--- src/rtl/lock_pkg.sv ---
// Shared types and helpers for the keypad lock controller.
// Contents: FSM state enum (encoding is visible on state_o), special key codes,
// digit classification and entry-buffer digit insertion.
package lock_pkg;

    typedef enum logic [2:0] {
        LOCKED   = 3'd0,
        ENTRY    = 3'd1,
        CHECK    = 3'd2,
        UNLOCKED = 3'd3,
        PROG     = 3'd4,
        FAIL     = 3'd5,
        LOCKOUT  = 3'd6
    } lock_state_t;

    localparam logic [3:0] KEY_PROG  = 4'hA;
    localparam logic [3:0] KEY_CLEAR = 4'hC;
    localparam logic [3:0] KEY_ENTER = 4'hE;

    // Keys 0..9 are digits; everything above is a command or ignored.
    function automatic logic is_digit(input logic [3:0] key);
        return key <= 4'd9;
    endfunction

    // Place a digit at position cnt, first digit in the top nibble.
    function automatic logic [15:0] put_digit(input logic [15:0] entry,
                                              input logic [2:0]  cnt,
                                              input logic [3:0]  key);
        logic [15:0] r;
        r = entry;
        case (cnt)
            3'd0:    r[15:12] = key;
            3'd1:    r[11:8]  = key;
            3'd2:    r[7:4]   = key;
            3'd3:    r[3:0]   = key;
            default: r = entry;
        endcase
        return r;
    endfunction

endpackage

--- src/rtl/ms_timer.sv ---
// Millisecond timeout timer: a cycle prescaler feeding a saturating ms counter.
// Ports: clk, rst (async, active-high); restart clears the count; load_ms is the
// timeout length in ms (0 = never expire); expire is a registered 1-cycle pulse
// whose effect lands exactly load_ms*(CLK_FREQ/1000) cycles after restart.
module ms_timer #(
    parameter int unsigned CLK_FREQ = 50_000_000,
    parameter int unsigned MAX_MS   = 10_000
) (
    input  logic                         clk,
    input  logic                         rst,
    input  logic                         restart,
    input  logic [$clog2(MAX_MS+1)-1:0]  load_ms,
    output logic                         expire
);

    localparam int unsigned TICK  = CLK_FREQ / 1000;
    localparam int unsigned PRE_W = $clog2(TICK);
    localparam int unsigned MS_W  = $clog2(MAX_MS + 1);

    logic [PRE_W-1:0] pre;
    logic [MS_W-1:0]  ms;

    // expire is raised one cycle early so the registered pulse is seen in the
    // last cycle of the interval and the consumer acts on its final edge.
    always_ff @(posedge clk or posedge rst) begin
        if (rst) begin
            pre    <= '0;
            ms     <= '0;
            expire <= 1'b0;
        end else if (restart) begin
            pre    <= '0;
            ms     <= '0;
            expire <= 1'b0;
        end else begin
            if (pre == PRE_W'(TICK - 1)) begin
                pre <= '0;
                if (ms != MS_W'(MAX_MS))
                    ms <= ms + MS_W'(1);
            end else begin
                pre <= pre + PRE_W'(1);
            end
            expire <= (load_ms != '0) && (ms == load_ms - MS_W'(1)) &&
                      (pre == PRE_W'(TICK - 2));
        end
    end

endmodule

--- src/rtl/keypad_lock_ctrl.sv ---
// Keypad lock sequencer: assembles a 4-digit entry, checks it against the
// stored code, handles unlock/relock, error, lockout and code reprogramming.
// Ports: clk, rst (async, active-high); key_valid/key_value debounced key pulse;
// unlocked/err/alarm/prog_mode status flags; entry_buf/entry_cnt entry digits
// for the display; fail_cnt consecutive failures; state_o raw FSM state.
module keypad_lock_ctrl
    import lock_pkg::*;
#(
    parameter int unsigned CLK_FREQ         = 50_000_000,
    parameter logic [15:0] DEFAULT_CODE     = 16'h1234,
    parameter int unsigned MAX_FAILS        = 3,
    parameter int unsigned UNLOCK_MS        = 5000,
    parameter int unsigned ENTRY_TIMEOUT_MS = 5000,
    parameter int unsigned FAIL_MS          = 1000,
    parameter int unsigned LOCKOUT_MS       = 10000
) (
    input  logic        clk,
    input  logic        rst,
    input  logic        key_valid,
    input  logic [3:0]  key_value,
    output logic        unlocked,
    output logic        err,
    output logic        alarm,
    output logic        prog_mode,
    output logic [15:0] entry_buf,
    output logic [2:0]  entry_cnt,
    output logic [1:0]  fail_cnt,
    output logic [2:0]  state_o
);

    localparam int unsigned MAX_AB = (UNLOCK_MS > ENTRY_TIMEOUT_MS) ? UNLOCK_MS : ENTRY_TIMEOUT_MS;
    localparam int unsigned MAX_CD = (FAIL_MS > LOCKOUT_MS) ? FAIL_MS : LOCKOUT_MS;
    localparam int unsigned MAX_MS = (MAX_AB > MAX_CD) ? MAX_AB : MAX_CD;
    localparam int unsigned MS_W   = $clog2(MAX_MS + 1);

    lock_state_t       state, state_nxt;
    logic [15:0]       code_reg, code_nxt, buf_nxt;
    logic [2:0]        cnt_nxt;
    logic [1:0]        fail_nxt, fail_inc;
    logic              digit_ok, accepted, timer_restart, timer_expire;
    logic [MS_W-1:0]   load_ms;

    assign state_o  = state;
    assign fail_inc = fail_cnt + 2'd1;
    // A digit is only taken while the buffer still has room.
    assign digit_ok = key_valid && is_digit(key_value) && (entry_cnt != 3'd4);

    ms_timer #(
        .CLK_FREQ (CLK_FREQ),
        .MAX_MS   (MAX_MS)
    ) u_timer (
        .clk     (clk),
        .rst     (rst),
        .restart (timer_restart),
        .load_ms (load_ms),
        .expire  (timer_expire)
    );

    // Next-state, register updates and timer control.
    always_comb begin
        state_nxt = state;
        code_nxt  = code_reg;
        buf_nxt   = entry_buf;
        cnt_nxt   = entry_cnt;
        fail_nxt  = fail_cnt;
        accepted  = 1'b0;
        load_ms   = '0;

        case (state)
            LOCKED: begin
                if (digit_ok) begin
                    buf_nxt   = put_digit(entry_buf, entry_cnt, key_value);
                    cnt_nxt   = entry_cnt + 3'd1;
                    state_nxt = ENTRY;
                end
            end
            ENTRY: begin
                load_ms = MS_W'(ENTRY_TIMEOUT_MS);
                if (timer_expire) begin
                    buf_nxt   = '0;
                    cnt_nxt   = '0;
                    state_nxt = LOCKED;
                end else if (digit_ok) begin
                    buf_nxt  = put_digit(entry_buf, entry_cnt, key_value);
                    cnt_nxt  = entry_cnt + 3'd1;
                    accepted = 1'b1;
                end else if (key_valid && key_value == KEY_CLEAR) begin
                    buf_nxt   = '0;
                    cnt_nxt   = '0;
                    state_nxt = LOCKED;
                end else if (key_valid && key_value == KEY_ENTER) begin
                    state_nxt = CHECK;
                end
            end
            CHECK: begin
                buf_nxt = '0;
                cnt_nxt = '0;
                if (entry_cnt == 3'd4 && entry_buf == code_reg) begin
                    fail_nxt  = '0;
                    state_nxt = UNLOCKED;
                end else begin
                    fail_nxt  = fail_inc;
                    state_nxt = (fail_inc == 2'(MAX_FAILS)) ? LOCKOUT : FAIL;
                end
            end
            UNLOCKED: begin
                load_ms = MS_W'(UNLOCK_MS);
                if (timer_expire) begin
                    state_nxt = LOCKED;
                end else if (key_valid && key_value == KEY_PROG) begin
                    buf_nxt   = '0;
                    cnt_nxt   = '0;
                    state_nxt = PROG;
                end else if (key_valid && key_value == KEY_CLEAR) begin
                    state_nxt = LOCKED;
                end
            end
            PROG: begin
                load_ms = MS_W'(ENTRY_TIMEOUT_MS);
                if (timer_expire) begin
                    buf_nxt   = '0;
                    cnt_nxt   = '0;
                    state_nxt = LOCKED;
                end else if (digit_ok) begin
                    buf_nxt  = put_digit(entry_buf, entry_cnt, key_value);
                    cnt_nxt  = entry_cnt + 3'd1;
                    accepted = 1'b1;
                end else if (key_valid && key_value == KEY_ENTER && entry_cnt == 3'd4) begin
                    code_nxt  = entry_buf;
                    buf_nxt   = '0;
                    cnt_nxt   = '0;
                    state_nxt = UNLOCKED;
                end else if (key_valid && key_value == KEY_CLEAR) begin
                    buf_nxt   = '0;
                    cnt_nxt   = '0;
                    state_nxt = UNLOCKED;
                end
            end
            FAIL: begin
                load_ms = MS_W'(FAIL_MS);
                if (timer_expire)
                    state_nxt = LOCKED;
            end
            LOCKOUT: begin
                load_ms = MS_W'(LOCKOUT_MS);
                if (timer_expire) begin
                    fail_nxt  = '0;
                    state_nxt = LOCKED;
                end
            end
            default: begin
                buf_nxt   = '0;
                cnt_nxt   = '0;
                state_nxt = LOCKED;
            end
        endcase

        timer_restart = (state_nxt != state) || accepted;
    end

    // State and datapath registers; flags decoded from the next state.
    always_ff @(posedge clk or posedge rst) begin
        if (rst) begin
            state     <= LOCKED;
            code_reg  <= DEFAULT_CODE;
            entry_buf <= '0;
            entry_cnt <= '0;
            fail_cnt  <= '0;
            unlocked  <= 1'b0;
            err       <= 1'b0;
            alarm     <= 1'b0;
            prog_mode <= 1'b0;
        end else begin
            state     <= state_nxt;
            code_reg  <= code_nxt;
            entry_buf <= buf_nxt;
            entry_cnt <= cnt_nxt;
            fail_cnt  <= fail_nxt;
            unlocked  <= (state_nxt == UNLOCKED) || (state_nxt == PROG);
            err       <= (state_nxt == FAIL);
            alarm     <= (state_nxt == LOCKOUT);
            prog_mode <= (state_nxt == PROG);
        end
    end

endmodule

--- config.mk ---
export PLATFORM = asap7
export DESIGN_NAME = keypad_lock_ctrl
export DESIGN_NICKNAME = d
export VERILOG_FILES = /design/src/rtl/lock_pkg.sv /design/src/rtl/ms_timer.sv /design/src/rtl/keypad_lock_ctrl.sv
export SDC_FILE = /design/constraint.sdc
export NUM_CORES = 1
export LEC_CHECK = 0
export ABC_AREA = 1
export BUFFER_PORTS_ARGS = -buffer_cell BUFx3_ASAP7_75t_R
export CORE_MARGIN = 1
export CORE_UTILIZATION = 50
export CORNER = WC
export CTS_CLUSTER_DIAMETER = 15
export DETAILED_ROUTE_END_ITERATION = 6
export HOLD_SLACK_MARGIN = 12.0
export MAX_ROUTING_LAYER = M5
export PLACE_DENSITY_LB_ADDON = 0.15
export SLEW_MARGIN = 20
export SYNTH_ARGS = -nofsm -noshare
export SYNTH_HDL_FRONTEND = slang
export SYNTH_SLANG_ARGS = --single-unit
--- constraint.sdc ---
# times in ps, capacitances in fF
create_clock -name clk -period 460 [get_ports clk]
set_input_delay 23 -clock clk [delete_from_list [all_inputs] [get_ports clk]]
set_output_delay 23 -clock clk [all_outputs]
set_load 1 [all_outputs]
Word-level counts from Yosys, hierarchy flattened --
Index checks and enable logic that the tools add are counted.
Word-level totals: flip-flop bits (word level) 75, bits of input ports 7, output and inout port bits 28, logic and storage cells 127
Operators by class: $add $sub $neg 5, $lt $le $gt $ge 1, equality and inequality tests 29, mux-type cells 53, bitwise logic cells 3, reduce and logical (&&, ||, !) cells 24
Operator list (count):
- $mux 16 | 11
- $pmux 16 s5 | 1
- $mux 3 | 23
- $mux 14 | 3
- $pmux 14 s3 | 1
- $eq 16x16->1 const B | 2
- $eq 3x3->1 const B | 7
- $pmux 3 s6 | 1
- $add 16x1->16 const B | 1
- $eq 16x16->1 | 1
- $mux 4 | 4
- $eq 3x2->1 const B | 5
- $pmux 3 s5 | 1
- $add 14x1->14 const B | 1
- $eq 14x14->1 | 1
- $ne 14x14->1 const B | 1
- $reduce_bool 14->1 | 1
- $sub 14x1->14 const B | 1
- $eq 4x4->1 const B | 3
- $logic_and 1x1->1 | 9
- $reduce_and 4->1 | 2
- $eq 3x1->1 const B | 2
- $logic_not 3->1 | 2
- $mux 2 | 3
- 16 further kinds | 28

Longest topological paths before layout --
Gate-level depths: netlist (run 1).
word-level depth 11, mapped depth 14, depth with buffers taken out 12

By module --
Synthesis (run 1) repeated with hierarchy kept, for this count alone.
Second synthesis, totals: cell total of the unflattened synthesis 676, area, all modules 85.585 µm²
By module, submodules not included:
- keypad_lock_ctrl | times used 1, cells each 388, area an instance 49.208 µm², seq. area each 16.680 µm²
- ms_timer | times used 1, cells each 288, area an instance 36.377 µm², seq. area each 11.751 µm²

Worst setup path before layout (run 1) --
Ideal clock, no wire load.
kind reg2reg, from reg state[1] (netlist: state_o[1]), to reg entry_buf[0], setup time 40.6 ps, arrival time 439.3 ps, required time 419.4 ps, setup slack -20.0 ps, stages on the path, launching flop included 13, buffers on the path 2, period minus slack after synthesis 480.0 ps, cells stage by stage DFFASRHQNx1 > BUFx12f > INVx8 > NAND2x2 > NOR2x2 > INVx2 > NAND2x2 > OR3x1 > AOI21x1 > AND2x2 > BUFx4f > OAI21x1 > OAI22x1
Between the ends: word-level cells in the longest chain between the ends 4, elaborated cells between the ends (all ways) 13, those cells by class eq/ne: 8; mux: 1; bitwise: 1; reduce/logical: 3
Ends and longest elaborated chain:
- from (decl) | line keypad_lock_ctrl.sv:36 | lock_state_t state, state_nxt;
- from (signal assigned) | line keypad_lock_ctrl.sv:174 | state <= state_nxt;
- $eq 3x3->1 | line keypad_lock_ctrl.sv:69 | case (state)
- $reduce_or 2->1 (no source line)
- $not 1->1 (no source line)
- $reduce_and 4->1 (no source line)
- to (signal assigned) | line keypad_lock_ctrl.sv:176 | entry_buf <= buf_nxt;
- to (decl) | line keypad_lock_ctrl.sv:25 | output logic [15:0] entry_buf,
Several ways; a longest one is shown, not always the timed one. A chain may end at the register's enable or synchronous reset.

Worst setup path in the final report (run 1) --
from reg state[0] (netlist: state_o[0]), to reg u_timer.ms[4]
Between the ends: word-level cells in the longest chain between the ends 9, elaborated cells between the ends (all ways) 30, those cells by class eq/ne: 7; mux: 16; reduce/logical: 7
Ends and longest elaborated chain:
- $mux 3 (on tied branches) | line keypad_lock_ctrl.sv:91, keypad_lock_ctrl.sv:133
- $mux 3 (on tied branches) | line keypad_lock_ctrl.sv:87, keypad_lock_ctrl.sv:128
- $mux 3 (on tied branches) | line keypad_lock_ctrl.sv:83, keypad_lock_ctrl.sv:124
- $mux 3 (on tied branches) | line keypad_lock_ctrl.sv:79, keypad_lock_ctrl.sv:120
- $pmux 3 s6 | line keypad_lock_ctrl.sv:69
- $ne 3x3->1 | line keypad_lock_ctrl.sv:158 | timer_restart = (state_nxt != state) || accepted;
- $logic_or 1x1->1 (*) | line keypad_lock_ctrl.sv:158
- $reduce_bool 2->1 (no source line)
- $reduce_and 2->1 (no source line)
- to (signal assigned) | line ms_timer.sv:38 | ms <= ms + MS_W'(1);
- to (decl) | line ms_timer.sv:21 | logic [MS_W-1:0] ms;
Mark *: on every way between the ends. The rest lies on a longest branch, timed or not.

==> metrics.csv, run 1 <==
stage,metric,value,unit
status,status,finished with violations,
status,violations,setup timing,
power_and_ir_drop,power,814,µW
sta,hold_violations,0,
hold_path,hold_class,input pin to asynchronous set/reset pin,
finish,area_delta_synth_final,25.2,%
power_and_ir_drop,p_per_area,8170,nW/µm²
sta,rsz0062_at_grt,true,
placed_design,dpl.hpwl,1.17,mm
finish,layout.nets,820,
drt,ant_nets,0,
clock_network,htreeDepth,3,
finish,drive_gt1_share,38.5,%
drt,first_iter_violations,184,
drt,drt-m2-wl,626,µm
setup_path,cp_top_family,simple AND/OR/NAND/NOR gates,
sta,worst_slew_pin_slew,195,ps
setup_path,critPathCaptureType,register,
die,core_area,156,µm²
sta,post-route-period-util,103,%
setup_path,path_cells,"BUFx6f, NOR2x2, AND2x2, AND3x1, NOR2x1, OAI21x1, AOI21x1, AOI21x1, NAND3x2, BUFx6f, NOR2x2",
synthesis,synthTopCellsByArea,"DFFASRHQNx1 36%, NOR2x1 7.8%, AO21x1 6.5%",
setup_path,max_stage_delay,97,ps
die,fp.dieW,14.6,µm
synthesis,synth-async-reset-ratio,100,%
finish,final-seq-area,28.4,µm²
synthesis,synth_area,79.6,µm²
sta,hold_slack,15.7,ps
power_and_ir_drop,ir_worst_vdd,3.64,mV
setup_path,critical_path_required,524,ps
setup_path,critical_path_class,register to register,
global_routing,grt_max_degree,41,
sta,fin_tns_setup,-409,ps
setup_path,cp.arrival,538,ps
sta,post-route-min-period,475,ps
clock_network,clock_latency,94,ps
synthesis,yosys_warnings,1,
finish,fin_util,63.8,%
synthesis,ys.flop_type,DFFASRHQNx1,
synthesis,ys_top_cells_by_count,"77 x INVx1, 75 x DFFASRHQNx1, 71 x NOR2x1",
finish,n_antenna_cell,0,
sta,max_freq,2110,MHz
power_and_ir_drop,p_leak,1.16,µW
drt,via_per_inst,6.22,
sta,slew_headroom,39.2,%
clock_network,clock_path_buffers,2,
synthesis,synth_area_leader_cell,DFFASRHQNx1,
global_routing,grt_pass1_vias,5309,
synthesis,synth_top_area_share,35.7,%
finish,multi_input_area,45.3,µm²
global_routing,track_usage,11.9,%
sta,drv_slew,0,
drt,vias,5664,
setup_path,crit_slowest_cell,DFFASRHQNx1,
drt,routed_wl,1.53,mm
die,io_pins,35,
global_routing,grt_pass1_wl,2.52,mm
drt,drc,0,
clock_network,clk_pin_slew,37,ps
clock_network,cts_sinks,75,
job,maxCapViolations,0,
synthesis,ys_types,37,
finish,stdcell_count,910,
clock_network,tritoncts,built,
die,start_util,51.0,%
drt,dr.pass1.iters,4,
synthesis,yosys.cell_count.top_type,INVx1,
sta,finalWorstSetupSlack,-14.8,ps
die,die_y,14.6,µm
global_routing,overflow,0,
drt,wl_m4,118,µm
placed_design,io_buffers,34,
setup_path,cp-start-kind,register,
placed_design,gp_congestion,0.660,
setup_path,worstPathMaxFanout,10,
synthesis,ys_seq_area_share,35.7,%
placed_design,dp_cells,874,
clock_network,cts_buffers,9,
die,dieArea,214,µm²
sta,skew,7.19,ps
finish,fill_cells,842,
drt,wl_per_cell,1.68,µm
clock_network,clock_tree.root_cell,BUFx4,
synthesis,netlist_instances,582,
synthesis,avgSynthCellArea,0.137,µm²
synthesis,ys_ff_latch,75,
drt,wl_m3,748,µm
die,placementRows,46,
setup_path,crit_buf_inv,2,
sta,setup_viol,48,
[metrics by stage]
step           worst slack, ps  instance area (µm²)
2_1_floorplan            -6.92                 83.4
3_3_place_gp             -6.32                 95.7
3_5_place_dp             -14.2                 95.7
4_1_cts                  -17.7                 98.5
5_1_grt                  -31.1                 99.7
6_report                 -14.8                 99.7
[worst register-to-register path: stages (launching register included)]
cell         delay (ps)
DFFASRHQNx1          97
BUFx6f               41
NOR2x2               21
AND2x2               35
AND3x1               38
NOR2x1               21
OAI21x1              31
AOI21x1              27
AOI21x1              31
NAND3x2              29
BUFx6f               49
NOR2x2               25
[path summary, 6_finish.rpt]
path / from / to / slack [ps] / cells past startpoint
setup / recovery: state_o[0]$_DFF_PP0_ / u_timer.ms[4]$_DFFE_PP0P_ / -15 / 11
min in group clk: key_value[1] / entry_buf[1]$_DFFE_PP0P_ / 20 / 4
hold reg to reg: fail_cnt[0]$_DFFE_PP0P_ / fail_cnt[1]$_DFFE_PP0P_ / 101 / 2
max in group asynchronous: rst / u_timer.ms[4]$_DFFE_PP0P_ / 299 / 5
hold / removal: rst / entry_buf[2]$_DFFE_PP0P_ / 16 / 4
setup reg to reg: state_o[0]$_DFF_PP0_ / u_timer.ms[4]$_DFFE_PP0P_ / -15 / 11
[area by class of cell]
type,count,share of cell area [%]
tie,75,3.29
multi-input combinational,398,45.4
inverter,83,3.95
tap,92,2.69
sequential,75,28.5
clock buffer,16,1.90
timing repair buffer,171,14.2
[power breakdown]
part	switching, µW	internal [µW]	total [µW]
Clock	50.4	58.0	108
Combinational	308	241	550
Sequential	14.1	142	156
Total	372	441	814
[cells by family after synthesis]
group	share of synthesized area, %
AND/OR/NAND/NOR	31.2
AO/OA/AOI/OAI	17.6
buffers and inverters	8.46
flip-flops	35.7
XOR/XNOR	7.05
other	0.0549
[placed cells by master (no fill, tap or decap), drive strengths merged]
cell type and n:
AND2 24, XOR2 18, AND4 6, BUF 187, AND3 12, AOI211 1, AO21 59, DFFASRHQN 75
OR2 4, INV 83, NAND3 21, AOI21 12, AOI22 10, AOI221 1, NOR2 102, TIEHI 75
OR3 10, OR4 2, NAND2 49, NOR3 5, XNOR2 17, AO31 1, OAI22 11, OA21 6
OAI21 27
[what timing repair did]
action | 4_1_cts | 5_1_grt
gates cloned | 0 | 1
setup endpoints to repair | 38 | 50
pin swaps | 1 | 3
hold buffers | 8 | 0
setup buffers | 2 | 9
gates resized for setup | 3 | 12
hold endpoints to repair | 41 | 0
[per-layer routing]
metal	vias to the layer above	track usage (%)	part of all wire [%]
M7	-	-	0
M6	0	-	0
M1	2240	-	-
M2	3145	22.2	41
M4	33	1.66	7.7
M3	246	18.1	49
M5	0	2.68	2.2
(Power assumes the default switching activity.)
==> run 2: changes to the inputs <==
- CTS_CLUSTER_DIAMETER: 15 -> not set
- TNS_END_PERCENT: not set -> 20
- clock period: 460 -> 530 ps (I/O delays scaled with it)
==> metrics.csv, run 2 (synthesis gave the netlist of run 1 again) <==
stage,metric,value,unit,change
clock_network,clock_latency,94,ps,about the same
sta,setup_viol,0,,was 48
placed_design,gp_congestion,0.607,,was 0.660
clock_network,cts_sinks,75,,unchanged
drt,drc,0,,unchanged
setup_path,cp.arrival,586,ps,was 538 ps
finish,layout.nets,734,,was 820
finish,n_antenna_cell,0,,unchanged
job,maxCapViolations,0,,unchanged
sta,max_freq,1920,MHz,was 2110 MHz
finish,layout_common_cells,"76 x INVx1, 75 x DFFASRHQNx1, 75 x TIEHIx1",,"was 112 x BUFx2, 75 x DFFASRHQNx1, 75 x TIEHIx1"
sta,hold_violations,0,,unchanged
global_routing,grt_pass1_wl,2.41,mm,was 2.52 mm
setup_path,path_cells,"BUFx6f, INVx5, AND3x1, AND2x2, NAND2x1, NAND3x1, OAI21x1, AOI21x1, NAND3x2, BUFx6f, NOR2x2",,"was BUFx6f, NOR2x2, AND2x2, AND3x1, NOR2x1, OAI21x1, AOI21x1, AOI21x1, NAND3x2, BUFx6f, NOR2x2"
sta,post-route-min-period,521,ps,was 475 ps
clock_network,htreeDepth,3,,unchanged
setup_path,cp_top_family,simple AND/OR/NAND/NOR gates,,unchanged
finish,area_delta_synth_final,15.4,%,was 25.2%
finish,drive_gt1_share,29.6,%,was 38.5%
die,core_area,156,µm²,unchanged
setup_path,critical_path_class,register to register,,unchanged
sta,slew_headroom,33.7,%,was 39.2%
die,placementRows,46,,unchanged
power_and_ir_drop,p_leak,0.996,µW,was 1.16 µW
die,die_y,14.6,µm,unchanged
drt,via_per_inst,6.40,,was 6.22
hold_path,hold_class,input pin to register,,was input pin to asynchronous set/reset pin
sta,finalWorstSetupSlack,9.28,ps,was -14.8 ps
drt,first_iter_violations,160,,was 184
drt,dr.pass1.iters,3,,was 4
drt,wl_per_cell,1.78,µm,was 1.68 µm
clock_network,clock_tree.root_cell,BUFx4,,unchanged
setup_path,worstPathMaxFanout,10,,unchanged
sta,worst_slew_pin_slew,212,ps,was 195 ps
drt,routed_wl,1.46,mm,was 1.53 mm
placed_design,dpl.hpwl,1.13,mm,was 1.17 mm
drt,ant_nets,0,,unchanged
clock_network,clk_pin_slew,36,ps,was 37 ps
status,status,"complete, no violations",,was finished with violations
setup_path,max_stage_delay,97,ps,about the same
setup_path,crit_buf_inv,3,,was 2
sta,drv_slew,0,,unchanged
sta,fin_tns_setup,0,ps,was -409 ps
die,dieArea,214,µm²,unchanged
die,io_pins,35,,unchanged
setup_path,critPathCaptureType,register,,unchanged
setup_path,cpMostUsedCell,BUFx6f,,
die,start_util,51.0,%,unchanged
setup_path,crit_slowest_cell,DFFASRHQNx1,,unchanged
drt,vias,5271,,was 5664
clock_network,cts_buffers,9,,unchanged
global_routing,grt_pass1_vias,4891,,was 5309
placed_design,io_buffers,34,,unchanged
power_and_ir_drop,ir_worst_vdd,2.34,mV,was 3.64 mV
global_routing,grt_max_degree,42,,was 41
sta,rsz0062_at_grt,true,,unchanged
global_routing,overflow,0,,unchanged
sta,hold_slack,20.5,ps,was 15.7 ps
sta,post-route-period-util,98.2,%,was 103%
placed_design,pre_cts_ws,3.58,ps,was -14.2 ps
power_and_ir_drop,p_per_area,6920,nW/µm²,was 8170 nW/µm²
clock_network,tritoncts,built,,unchanged
global_routing,track_usage,11.5,%,was 11.9%
die,fp.dieW,14.6,µm,unchanged
setup_path,critical_path_required,595,ps,was 524 ps
setup_path,cp-start-kind,register,,unchanged
sta,skew,6.37,ps,was 7.19 ps
finish,final_common_cell,INVx1,,was BUFx2
clock_network,clock_path_buffers,2,,unchanged
==> run 2: layout make-up <==
class / instances / area, µm²
flip-flops and latches: 75 / 28.4
clock inverters: 3 / 0.233
tie cells: 75 / 3.28
repair buffers: 85 / 7.29
fillers: 882 / 64.4
clock buffers: 13 / 1.55
well taps: 92 / 2.68
inverters: 83 / 3.89
multi-input cells: 398 / 44.6
==> run 2: repair_timing <==
action | CTS | global route
pin swaps | 0 | 1
hold endpoints to repair | 45 | 0
setup buffers | 2 | 0
endpoints found under the setup margin | 5 | 20
hold buffers | 9 | 0
gates resized for setup | 0 | 2
==> run 2: worst paths after layout <==
kind	start	endpoint	slack [ps]	depth (start not counted)
max	state_o[2]$_DFF_PP0_	u_timer.pre[2]$_DFF_PP0_	9	11
min	key_valid	entry_buf[14]$_DFFE_PP0P_	20	5
max reg2reg	state_o[2]$_DFF_PP0_	u_timer.pre[2]$_DFF_PP0_	9	11
min reg2reg	entry_buf[6]$_DFFE_PP0P_	entry_buf[6]$_DFFE_PP0P_	92	1
max in group asynchronous	rst	u_timer.pre[4]$_DFF_PP0_	342	5
min in group asynchronous	rst	u_timer.pre[10]$_DFF_PP0_	32	4
==> run 2: routing by layer <==
metal / GRT usage, % / vias up / wire length [µm]
M1: - / 2070 / -
M2: 22.4 / 2932 / 616
M3: 16.4 / 238 / 692
M4: 2.12 / 31 / 125
M5: 2.44 / 0 / 29
M6: - / 0 / 0
M7: - / - / 0
==> run 2: where the power goes <==
| group | internal, µW | leakage (µW) | total [µW] | switching, µW |
|---|---|---|---|---|
| clock network | 43.3 | 0.0302 | 90.3 | 47.0 |
| registers | 123 | 0.162 | 139 | 15.5 |
| logic | 160 | 0.804 | 407 | 246 |
==> run 2: metrics by stage <==
step / instances / instance area (µm²) / total power, µW / util [%]
finish: 824 / 91.9 / 636 / 58.8
global route: 824 / 91.9 / 664 / 58.8
CTS: 824 / 91.8 / 637 / 58.7
detailed placement: 797 / 89.2 / 544 / 57.1
global placement: 797 / 89.2 / 540 / 57.1
floorplan: 656 / 82.9 / 493 / -
==> run 2: tightest hold or removal path, delay by kind of cell <==
| family | cells | cell delay (ps) |
|---|---|---|
| AO/OA/AOI/OAI | 2 | 47 |
| buffers and inverters | 1 | 22 |
| AND/OR/NAND/NOR | 2 | 44 |
